## src/rtl/cpu_step_ctrl.sv

```systemverilog
// ============================================================================
// Module   : cpu_step_ctrl
// Purpose  : Run / pause / single-step clock-enable controller for a soft CPU.
//            Optional button debounce is enabled by defining STEP_DEBOUNCE_EN.
// Revision : 1.0  initial release
// ============================================================================
`default_nettype none

module cpu_step_ctrl #(
   parameter int unsigned CNT_W     = 32,
   parameter int unsigned DB_CYCLES = 1000000
) (
   input  logic             clk,
   input  logic             rst_n,
   input  logic             tick_i,
   input  logic             run_sw_i,
   input  logic             step_btn_i,
   input  logic             clr_cnt_i,
   output logic             cpu_en_o,
   output logic [1:0]       mode_o,
   output logic [CNT_W-1:0] cycle_cnt_o
);

   typedef enum logic [1:0] {
      ST_PAUSE = 2'b00,
      ST_RUN   = 2'b01,
      ST_STEP  = 2'b10
   } state_t;

   state_t           state_q, state_d;
   logic             run_meta_q, run_s_q;
   logic             btn_meta_q, btn_s_q;
   logic             btn_db;
   logic             btn_db_prev_q;
   logic             step_req;
   logic             cpu_en_q, cpu_en_d;
   logic [CNT_W-1:0] cnt_q, cnt_d;

   always_ff @(posedge clk or negedge rst_n) begin
      if (!rst_n) begin
         run_meta_q <= 1'b0;
         run_s_q    <= 1'b0;
         btn_meta_q <= 1'b0;
         btn_s_q    <= 1'b0;
      end else begin
         run_meta_q <= run_sw_i;
         run_s_q    <= run_meta_q;
         btn_meta_q <= step_btn_i;
         btn_s_q    <= btn_meta_q;
      end
   end

`ifdef STEP_DEBOUNCE_EN
   localparam int unsigned     DB_W    = (DB_CYCLES > 1) ? $clog2(DB_CYCLES) : 1;
   localparam logic [DB_W-1:0] DB_LAST = DB_W'(DB_CYCLES - 1);

   logic [DB_W-1:0] db_cnt_q, db_cnt_d;
   logic            btn_db_q, btn_db_d;

   // Counter only runs while the synchronized level disagrees with the accepted one.
   always_comb begin
      db_cnt_d = '0;
      btn_db_d = btn_db_q;
      if (btn_s_q != btn_db_q) begin
         if (db_cnt_q == DB_LAST) begin
            btn_db_d = btn_s_q;
         end else begin
            db_cnt_d = db_cnt_q + 1'b1;
         end
      end
   end

   always_ff @(posedge clk or negedge rst_n) begin
      if (!rst_n) begin
         db_cnt_q <= '0;
         btn_db_q <= 1'b0;
      end else begin
         db_cnt_q <= db_cnt_d;
         btn_db_q <= btn_db_d;
      end
   end

   assign btn_db = btn_db_q;
`else
   logic db_unused;
   assign db_unused = ^DB_CYCLES;
   assign btn_db    = btn_s_q;
`endif

   assign step_req = btn_db & ~btn_db_prev_q;

   always_comb begin
      state_d = state_q;
      unique case (state_q)
         ST_PAUSE: begin
            if (run_s_q) begin
               state_d = ST_RUN;
            end else if (step_req) begin
               state_d = ST_STEP;
            end
         end
         ST_RUN: begin
            if (!run_s_q) begin
               state_d = ST_PAUSE;
            end
         end
         ST_STEP: begin
            if (tick_i) begin
               state_d = ST_PAUSE;
            end
         end
         default: state_d = ST_PAUSE;
      endcase
   end

   // State is sampled before its update, so a tick on the leaving edge still fires.
   always_comb begin
      cpu_en_d = tick_i & ((state_q == ST_RUN) | (state_q == ST_STEP));
      cnt_d    = cnt_q;
      if (clr_cnt_i) begin
         cnt_d = '0;
      end else if (cpu_en_d) begin
         cnt_d = cnt_q + 1'b1;
      end
   end

   always_ff @(posedge clk or negedge rst_n) begin
      if (!rst_n) begin
         state_q       <= ST_PAUSE;
         cpu_en_q      <= 1'b0;
         cnt_q         <= '0;
         btn_db_prev_q <= 1'b0;
      end else begin
         state_q       <= state_d;
         cpu_en_q      <= cpu_en_d;
         cnt_q         <= cnt_d;
         btn_db_prev_q <= btn_db;
      end
   end

   assign cpu_en_o    = cpu_en_q;
   assign mode_o      = state_q;
   assign cycle_cnt_o = cnt_q;

endmodule

`default_nettype wire

```

## config.mk

```make
export PLATFORM = ihp-sg13g2
export DESIGN_NAME = cpu_step_ctrl
export DESIGN_NICKNAME = d
export VERILOG_FILES = /design/src/rtl/cpu_step_ctrl.sv
export SDC_FILE = /design/constraint.sdc
export NUM_CORES = 1
export LEC_CHECK = 0
export BUFFER_PORTS_ARGS = -buffer_cell sg13g2_buf_4
export CAP_MARGIN = 20
export CELL_PAD_IN_SITES_DETAIL_PLACEMENT = 0
export CELL_PAD_IN_SITES_GLOBAL_PLACEMENT = 1
export CORE_MARGIN = 20
export CORE_UTILIZATION = 45
export CTS_BUF_LIST = sg13g2_buf_8
export DETAILED_ROUTE_END_ITERATION = 10
export PLACE_DENSITY = 0.94
export RECOVER_POWER = 100
export SYNTH_ARGS = -nofsm -noshare
export SYNTH_HDL_FRONTEND = slang
export SYNTH_SLANG_ARGS = --single-unit
```

## constraint.sdc

```tcl
create_clock -name clk -period 1.5 [get_ports clk]
set_clock_uncertainty 0.05 [all_clocks]
set_input_delay 0.15 -clock clk [delete_from_list [all_inputs] [get_ports clk]]
set_output_delay 0.15 -clock clk [all_outputs]
set_load 0.02 [all_outputs]
```

==> results of run 1 <==
[kinds of logic after synthesis]
logic type	Yosys count
DFF	40
xor gates and xnor gates	29
AOI/OAI and AO/OA	10
buffers and inverters	14
and+or+nand+nor	90
[final timing paths]
path	start	end	depth (start not counted)	slack [ps]
max	cycle_cnt_o[2]	cycle_cnt_o[11]	7	130
min	clr_cnt_i	cycle_cnt_o[5]	2	80
max reg2reg	cycle_cnt_o[2]	cycle_cnt_o[11]	7	130
min reg2reg	run_meta_q	run_s_q	0	140
max in group asynchronous	rst_n	cycle_cnt_o[17]	3	730
min in group asynchronous	rst_n	run_s_q	1	230
[report_power, final]
group          switching [W]  total (W)  internal [W]
clock               0.000252   0.000692      0.000439
combinational      0.0000417  0.0000638     0.0000220
sequential        0.00000474    0.00146       0.00146
total               0.000299    0.00222       0.00192
[layer usage]
metal / track usage (%) / routed length [um]
Metal2: 14.1 / 3330
Metal4: 0 / 59
Metal3: 7.76 / 2350
Metal5: 0 / 0
[repair_timing]
action,4_1_cts,5_1_grt
gates resized for setup,0,1
endpoints found under the hold margin,0,1
endpoints found under the setup margin,0,5
hold buffers,0,1
[area by class of cell]
type                    instances  area share (%)
repair buffers                 73            13.8
clock buffers                   9            5.14
flip-flops and latches         40            47.4
multi-input cells             129            32.6
inverters                       8            1.05
[registers in the layout, summed over array words and instances (netlist names)]
signal / flops
run_meta_q: 1
btn_meta_q: 1
btn_db: 1
cpu_en_o: 1
mode_o: 2
run_s_q: 1
cycle_cnt_o: 32
btn_db_prev_q: 1
[cell usage after synthesis]
cell type	n	share of area [%]
a21oi_1	7	1.9
and2_1	5	1.3
and4_1	1	0.43
buf_1	4	0.85
buf_2	2	0.53
dfrbpq_1	40	58
inv_1	8	1.3
nand2_1	10	2.1
nand2_2	1	0.32
nand3_1	12	3.2
nand4_1	15	4.8
nor2_1	33	7.0
nor2b_1	1	0.27
nor3_1	2	0.53
nor4_1	2	0.64
nor4_2	3	1.9
o21ai_1	3	0.80
or3_1	3	1.1
or4_1	2	0.85
xnor2_1	9	3.8
xor2_1	20	8.5
[cell usage in the layout, fill, tap and decap left out]
| cell | instances |
|---|---|
| buf_1 | 67 |
| dfrbpq_1 | 40 |
| nor2_1 | 33 |
| xor2_1 | 20 |
| nand4_1 | 15 |
| nand3_1 | 12 |
| nand2_1 | 10 |
| xnor2_1 | 9 |
| buf_8 | 9 |
| inv_1 | 8 |
| a21oi_1 | 7 |
| and2_1 | 5 |
| nor4_2 | 3 |
| or3_1 | 3 |
| o21ai_1 | 3 |
| or4_1 | 2 |
| nor3_1 | 2 |
| nor4_1 | 2 |
| buf_4 | 2 |
| dlygate4sd2_1 | 2 |
| nor2b_1 | 1 |
| nand2_2 | 1 |
| and4_1 | 1 |
| dlygate4sd3_1 | 1 |
| buf_2 | 1 |
[through the flow]
stage          power, W  utilization, %
3_3_place_gp    0.00154            58.0
3_5_place_dp    0.00154            58.0
6_report        0.00222            57.5
2_1_floorplan   0.00150               -
5_1_grt         0.00228            57.5
4_1_cts         0.00224            60.9
==> reports/metrics.cfg, run 1 <==
[setup_path]
crit_arrival_ps = 1370
worst-path-buf-inv = 2
cpPeakStageDelay_ps = 240
path_max_fanout = 8
criticalPathCategory = reg2reg
cp_slowest_cell = nor4_2
endpoint_kind = flop
crit_chain = nand4_1 > nor4_2 > buf_2 > buf_1 > nand3_1 > xor2_1 > nor2_1
critPathTopFamily = simple AND/OR/NAND/NOR gates
worst_ep_required_time_ps = 1500
cp-start-kind = flop

[grt]
grt_antenna_before_repair = 0
grt.total_usage_pct = 5.26
grt_overflow = 0
grt_pass1_vias = 1476
grt_first_pass_wirelength_um = 9040
grt_start_max_net_pins = 9

[pwr]
p_leak_nw = 211
p_per_area_mw_per_mm2 = 536
vdd_drop_max_mv = 6.22

[layout]
multi_input_area_mm2 = 0.00135
syn2layout_area_growth_pct = 21.6
layout-drive-gt1-share_pct = 6.18
diodes = 0
area.sequential_mm2 = 0.00196
stdcell_area_mm2 = 0.00413
layout.cells.non_filler = 259
nNetsFinal = 267
fill_cells = 387

[floorplan]
core_area_mm2 = 0.00719
io_pins = 41
initial_core_util_pct = 47.3
rows = 22
n_tap_cell = 0
die_x_um = 127
die_area_mm2 = 0.0161
die_h_um = 127

[cts]
cts_buffers = 9
htreeDepth = 3
postCtsSetupRepairBufs = 0
cts_tree = done
numClockSinks = 40
root_buffer = buf_8
path_clk_slew_ps = 30
clkLatencyLatePin_ps = 170
clock_path_buffers = 2

[placed_design]
dpl-instance-area_mm2 = 0.00417
post-place-cells = 249
dpl_worst_slack_ps = 59.3
io_buffers = 40
gp_congestion = 0.510
place_hpwl_um = 4580

[synth]
synthSimpleGateAreaFrac_pct = 24.6
netlist_instances = 183
syn_nets = 189
ys_seq_area_share_pct = 57.7
ys_warn_count = 1
synth_area_mm2 = 0.00340
synth_xor_area_share_pct = 12.4
synth_cell_types = 21
synth-seq-cells = 40
synth_comb_area_leader = simple AND/OR/NAND/NOR gates
synth_compound_area_share_pct = 2.67
syn_area_per_cell_um2 = 18.6
synth_mux_area_share_pct = 0

[job]
drv_cap = 0

[routing]
vias_per_cell = 5.60
firstDrtPassIters = 4
wl_per_cell_um = 22.2
drtIter0Drc = 36
routed_wirelength_um = 5740
vias = 1450
drc_errors = 0
ant_nets = 0

[timing]
whs_ps = 83.3
setup_violations = 0
fmax_mhz = 728
period_share_pct = 91.6
setup_ws_ps = 126
period_needed_ps = 1370
setup_tns_ps = 0
drv_fanout = 0
slew_viol_final = 0
hold_violations = 0
worstMarginPinSlew_ps = 324
rsz0062_at_grt = false
slew_headroom_pct = 87.1

[run_status]
outcome = completed

[min_path]
hold_class = in2reg

Power figures use the tool's default switching activity.
==> run 2: changes to the inputs <==
--- a/config.mk
+++ b/config.mk
@@ -5,6 +5,7 @@
 export SDC_FILE = /design/constraint.sdc
 export NUM_CORES = 1
 export LEC_CHECK = 0
+export ABC_CLOCK_PERIOD_IN_PS = 1500
 export BUFFER_PORTS_ARGS = -buffer_cell sg13g2_buf_4
 export CAP_MARGIN = 20
 export CELL_PAD_IN_SITES_DETAIL_PLACEMENT = 0
@@ -14,7 +15,7 @@
 export CTS_BUF_LIST = sg13g2_buf_8
 export DETAILED_ROUTE_END_ITERATION = 10
 export PLACE_DENSITY = 0.94
-export RECOVER_POWER = 100
+export SLEW_MARGIN = 25
 export SYNTH_ARGS = -nofsm -noshare
 export SYNTH_HDL_FRONTEND = slang
 export SYNTH_SLANG_ARGS = --single-unit
==> reports/metrics.cfg, run 2 (synthesis results as in run 1) <==
[run_status]
outcome = completed  ; unchanged

[cts]
cts_tree = done  ; unchanged
path_clk_slew_ps = 30  ; about the same
clock_path_buffers = 2  ; unchanged
postCtsSetupRepairBufs = 0  ; unchanged
root_buffer = buf_8  ; unchanged
htreeDepth = 3  ; unchanged
clkLatencyLatePin_ps = 170  ; about the same
cts_buffers = 9  ; unchanged
numClockSinks = 40  ; unchanged

[routing]
vias = 1428  ; was 1450
drc_errors = 0  ; unchanged
firstDrtPassIters = 4  ; unchanged
vias_per_cell = 5.51  ; was 5.60
wl_per_cell_um = 22.1  ; was 22.2 um
routed_wirelength_um = 5720  ; was 5740 um
drtIter0Drc = 48  ; was 36
ant_nets = 0  ; unchanged

[floorplan]
die_h_um = 127  ; unchanged
n_tap_cell = 0  ; unchanged
die_x_um = 127  ; unchanged
rows = 22  ; unchanged
core_area_mm2 = 0.00719  ; unchanged
initial_core_util_pct = 47.3  ; unchanged
io_pins = 41  ; unchanged
die_area_mm2 = 0.0161  ; unchanged

[pwr]
vdd_drop_max_mv = 4.01  ; was 6.22 mV
p_per_area_mw_per_mm2 = 507  ; was 536 mW/mm2
seq_power_share_pct = 65.6  ; was 65.9%
switching_share_pct = 13.6  ; was 13.5%
p_int_w = 0.00193  ; was 0.00192 W
clkPwrFrac_pct = 31.2  ; about the same
combPwrFrac_pct = 3.2  ; was 2.9%
p_total_w = 0.00223  ; was 0.00222 W
p_leak_nw = 203  ; was 211 nW
power.net_switching_w = 0.000302  ; was 0.000299 W

[timing]
worstMarginPinSlew_ps = 327  ; was 324 ps
drv_fanout = 0  ; unchanged
hold_violations = 0  ; unchanged
period_needed_ps = 1380  ; was 1370 ps
slew_viol_final = 0  ; unchanged
setup_tns_ps = 0  ; unchanged
period_share_pct = 91.8  ; was 91.6%
rsz0062_at_grt = false  ; unchanged
fmax_mhz = 727  ; was 728 MHz
slew_headroom_pct = 86.9  ; was 87.1%
setup_violations = 0  ; unchanged

[setup_path]
crit_arrival_ps = 1370  ; about the same
endpoint_kind = flop  ; unchanged
worst_ep_required_time_ps = 1500  ; about the same
cp-start-kind = flop  ; unchanged
criticalPathCategory = reg2reg  ; unchanged
path_max_fanout = 8  ; unchanged

[placed_design]
post-place-cells = 249  ; unchanged
gp_congestion = 0.510  ; unchanged
io_buffers = 40  ; unchanged
place_hpwl_um = 4580  ; unchanged

[layout]
diodes = 0  ; unchanged
final_cell_mix = dfrbpq_1 (40), buf_4 (40), nor2_1 (33)  ; was buf_1 (67), dfrbpq_1 (40), nor2_1 (33)
syn2layout_area_growth_pct = 29.4  ; was 21.6%
multi_input_area_mm2 = 0.00135  ; unchanged
layout-drive-gt1-share_pct = 21.2  ; was 6.18%
area.sequential_mm2 = 0.00196  ; unchanged
layout.cells.non_filler = 259  ; unchanged
largest_reg_flops = 32  ; unchanged
nNetsFinal = 267  ; unchanged
fill_cells = 368  ; was 387

[grt]
grt_antenna_before_repair = 0  ; unchanged
grt_overflow = 0  ; unchanged
grt.total_usage_pct = 5.26  ; unchanged
grt_pass1_vias = 1476  ; unchanged
grt_start_max_net_pins = 9  ; unchanged
grt_first_pass_wirelength_um = 9040  ; unchanged

[min_path]
hold_class = in2reg  ; unchanged

[job]
drv_cap = 0  ; unchanged

## run 2: final cells by class
class / instances / share of cell area (%)
inverter: 8 / 0.991
sequential: 40 / 44.6
clock buffer: 9 / 4.83
timing repair buffer: 73 / 18.9
multi-input combinational: 129 / 30.7
## run 2: final timing paths
path / start / to / slack [ps] / depth (start not counted)
hold / removal: run_sw_i / run_meta_q / 20 / 1
hold reg to reg: run_meta_q / run_s_q / 140 / 0
setup / recovery: cycle_cnt_o[1] / cycle_cnt_o[11] / 120 / 7
min in group asynchronous: rst_n / run_s_q / 140 / 1
max in group asynchronous: rst_n / cycle_cnt_o[25] / 880 / 3
setup reg to reg: cycle_cnt_o[1] / cycle_cnt_o[11] / 120 / 7
## run 2: what timing repair did
item	in CTS	in global routing
hold endpoints to repair	0	1
resized for setup	0	1
hold buffers	0	1
setup endpoints to repair	0	5
## run 2: metal layers
layer	global-route usage (%)	wire length (um)
Metal2	14.1	3350
Metal3	7.76	2320
Metal4	0	44
Metal5	0	0
## run 2: power by group through the flow
stage | Sequential, W | Clock [W] | Combinational, W
floorplan | 0.00148 | 0 | 0.0000188
global placement | 0.00147 | 0 | 0.0000711
detailed placement | 0.00147 | 0 | 0.0000710
CTS | 0.00146 | 0.000710 | 0.0000713
global route | 0.00146 | 0.000748 | 0.0000789
finish | 0.00146 | 0.000694 | 0.0000714
## run 2: metrics by stage
stage | setup WS (ps) | utilization, % | hold slack [ps] | area [um2]
detailed placement | 59.3 | 58.0 | 136 | 4170
finish | 124 | 61.2 | 18.8 | 4400
CTS | 58.8 | 60.9 | 6.50 | 4380
global route | 7.04 | 61.2 | 1.97 | 4400
floorplan | 87.6 | - | 132 | 3400
global placement | 131 | 58.0 | 134 | 4170
## run 2: critical path, stage by stage, from the launching register on
cell	delay (ps)
dfrbpq_1	220
nand4_1	180
nor4_2	240
buf_2	180
buf_1	120
nand3_1	100
xor2_1	110
nor2_1	50
==> run 3: changes to the inputs <==
--- a/config.mk
+++ b/config.mk
@@ -14,6 +14,7 @@
 export CORE_UTILIZATION = 45
 export CTS_BUF_LIST = sg13g2_buf_8
 export DETAILED_ROUTE_END_ITERATION = 10
+export MAX_ROUTING_LAYER = Metal4
 export PLACE_DENSITY = 0.94
 export SLEW_MARGIN = 25
 export SYNTH_ARGS = -nofsm -noshare
==> reports/metrics.cfg, run 3 (synthesis results as in run 1) <==
[min_path]
hold_class = in2reg  ; unchanged

[setup_path]
path_max_fanout = 8  ; unchanged
cp-start-kind = flop  ; unchanged
worst_ep_required_time_ps = 1500  ; about the same
crit_arrival_ps = 1390  ; was 1370 ps
endpoint_kind = flop  ; unchanged
criticalPathCategory = reg2reg  ; unchanged

[routing]
wl_per_cell_um = 22.2  ; was 22.1 um
firstDrtPassIters = 4  ; unchanged
vias = 1447  ; was 1428
vias_per_cell = 5.59  ; was 5.51
drtIter0Drc = 47  ; was 48
routed_wirelength_um = 5740  ; was 5720 um
drc_errors = 0  ; unchanged
ant_nets = 0  ; unchanged

[grt]
grt_start_max_net_pins = 9  ; unchanged
grt.total_usage_pct = 7.35  ; was 5.26%
grt_antenna_before_repair = 0  ; unchanged
grt_pass1_vias = 1493  ; was 1476
grt_overflow = 0  ; unchanged
grt_first_pass_wirelength_um = 9040  ; unchanged

[pwr]
p_leak_nw = 203  ; unchanged
p_per_area_mw_per_mm2 = 507  ; about the same
vdd_drop_max_mv = 4.02  ; was 4.01 mV
p_total_w = 0.00223  ; about the same

[timing]
hold_violations = 0  ; unchanged
slew_viol_final = 0  ; unchanged
fmax_mhz = 721  ; was 727 MHz
setup_tns_ps = 0  ; unchanged
period_share_pct = 92.5  ; was 91.8%
worstMarginPinSlew_ps = 331  ; was 327 ps
drv_fanout = 0  ; unchanged
setup_ws_ps = 112  ; was 124 ps
period_needed_ps = 1390  ; was 1380 ps
setup_violations = 0  ; unchanged
rsz0062_at_grt = false  ; unchanged
slew_headroom_pct = 86.8  ; was 86.9%

[cts]
clock_path_buffers = 2  ; unchanged
root_buffer = buf_8  ; unchanged
clkLatencyLatePin_ps = 170  ; about the same
cts_tree = done  ; unchanged
htreeDepth = 3  ; unchanged
numClockSinks = 40  ; unchanged
path_clk_slew_ps = 30  ; about the same
cts_buffers = 9  ; unchanged
postCtsSetupRepairBufs = 0  ; unchanged

[floorplan]
die_h_um = 127  ; unchanged
die_x_um = 127  ; unchanged
io_pins = 41  ; unchanged
rows = 22  ; unchanged
initial_core_util_pct = 47.3  ; unchanged
n_tap_cell = 0  ; unchanged
core_area_mm2 = 0.00719  ; unchanged
die_area_mm2 = 0.0161  ; unchanged

[layout]
syn2layout_area_growth_pct = 29.4  ; unchanged
final_cell_mix = dfrbpq_1 (40), buf_4 (40), nor2_1 (33)  ; unchanged
layout-drive-gt1-share_pct = 21.2  ; unchanged
largest_reg_flops = 32  ; unchanged
postLayoutCoreUtil_pct = 61.2  ; unchanged
diodes = 0  ; unchanged
nNetsFinal = 267  ; unchanged
layout.cells.non_filler = 259  ; unchanged

[run_status]
outcome = completed  ; unchanged

[placed_design]
dpl_worst_slack_ps = 59.3  ; unchanged
place_hpwl_um = 4580  ; unchanged
io_buffers = 40  ; unchanged
post-place-cells = 249  ; unchanged
gp_congestion = 0.630  ; was 0.510

[job]
drv_cap = 0  ; unchanged

[run 3: power breakdown]
part	switching [W]	internal (W)
clock	0.000256	0.000439
combinational	0.0000418	0.0000293
sequential	0.00000502	0.00146
total	0.000303	0.00193
[run 3: what timing repair did]
action	CTS	global route
resized for setup	0	1
hold endpoints to repair	0	1
endpoints found under the setup margin	0	5
hold buffers	0	1
[run 3: layout make-up]
| type | instances | area (um2) |
|---|---|---|
| fill | 368 | 2790 |
| clock buffer | 9 | 212 |
| sequential | 40 | 1960 |
| multi-input combinational | 129 | 1350 |
| timing repair buffer | 73 | 833 |
| inverter | 8 | 43.5 |
[run 3: path summary, 6_finish.rpt]
path                                start               to  slack (ps)  depth (start not counted)
max                        cycle_cnt_o[2]  cycle_cnt_o[11]         110                          7
min                              run_sw_i       run_meta_q          20                          1
max reg2reg                cycle_cnt_o[2]  cycle_cnt_o[11]         110                          7
min reg2reg                    run_meta_q          run_s_q         140                          0
max in group asynchronous           rst_n  cycle_cnt_o[18]         880                          3
min in group asynchronous           rst_n          run_s_q         140                          1
[run 3: critical path: stages (launching register included)]
cell and delay, ps:
dfrbpq_1 220, nand4_1 180, nor4_2 250, buf_2 190, buf_1 120, nand3_1 100, xor2_1 110, nor2_1 50
[run 3: metrics by stage]
stage	hold slack, ps	area (um2)
floorplan	132	3400
global placement	134	4170
detailed placement	136	4170
CTS	6.50	4380
global route	1.02	4400
finish	19.0	4400
[run 3: layer usage]
layer   GRT usage, %  vias to the layer above  routed length [um]
Metal5             -                        -                   0
Metal4         0.148                        0                  71
Metal3          7.70                       19                2330
Metal2          14.1                      617                3350
Metal1             -                      811                   -
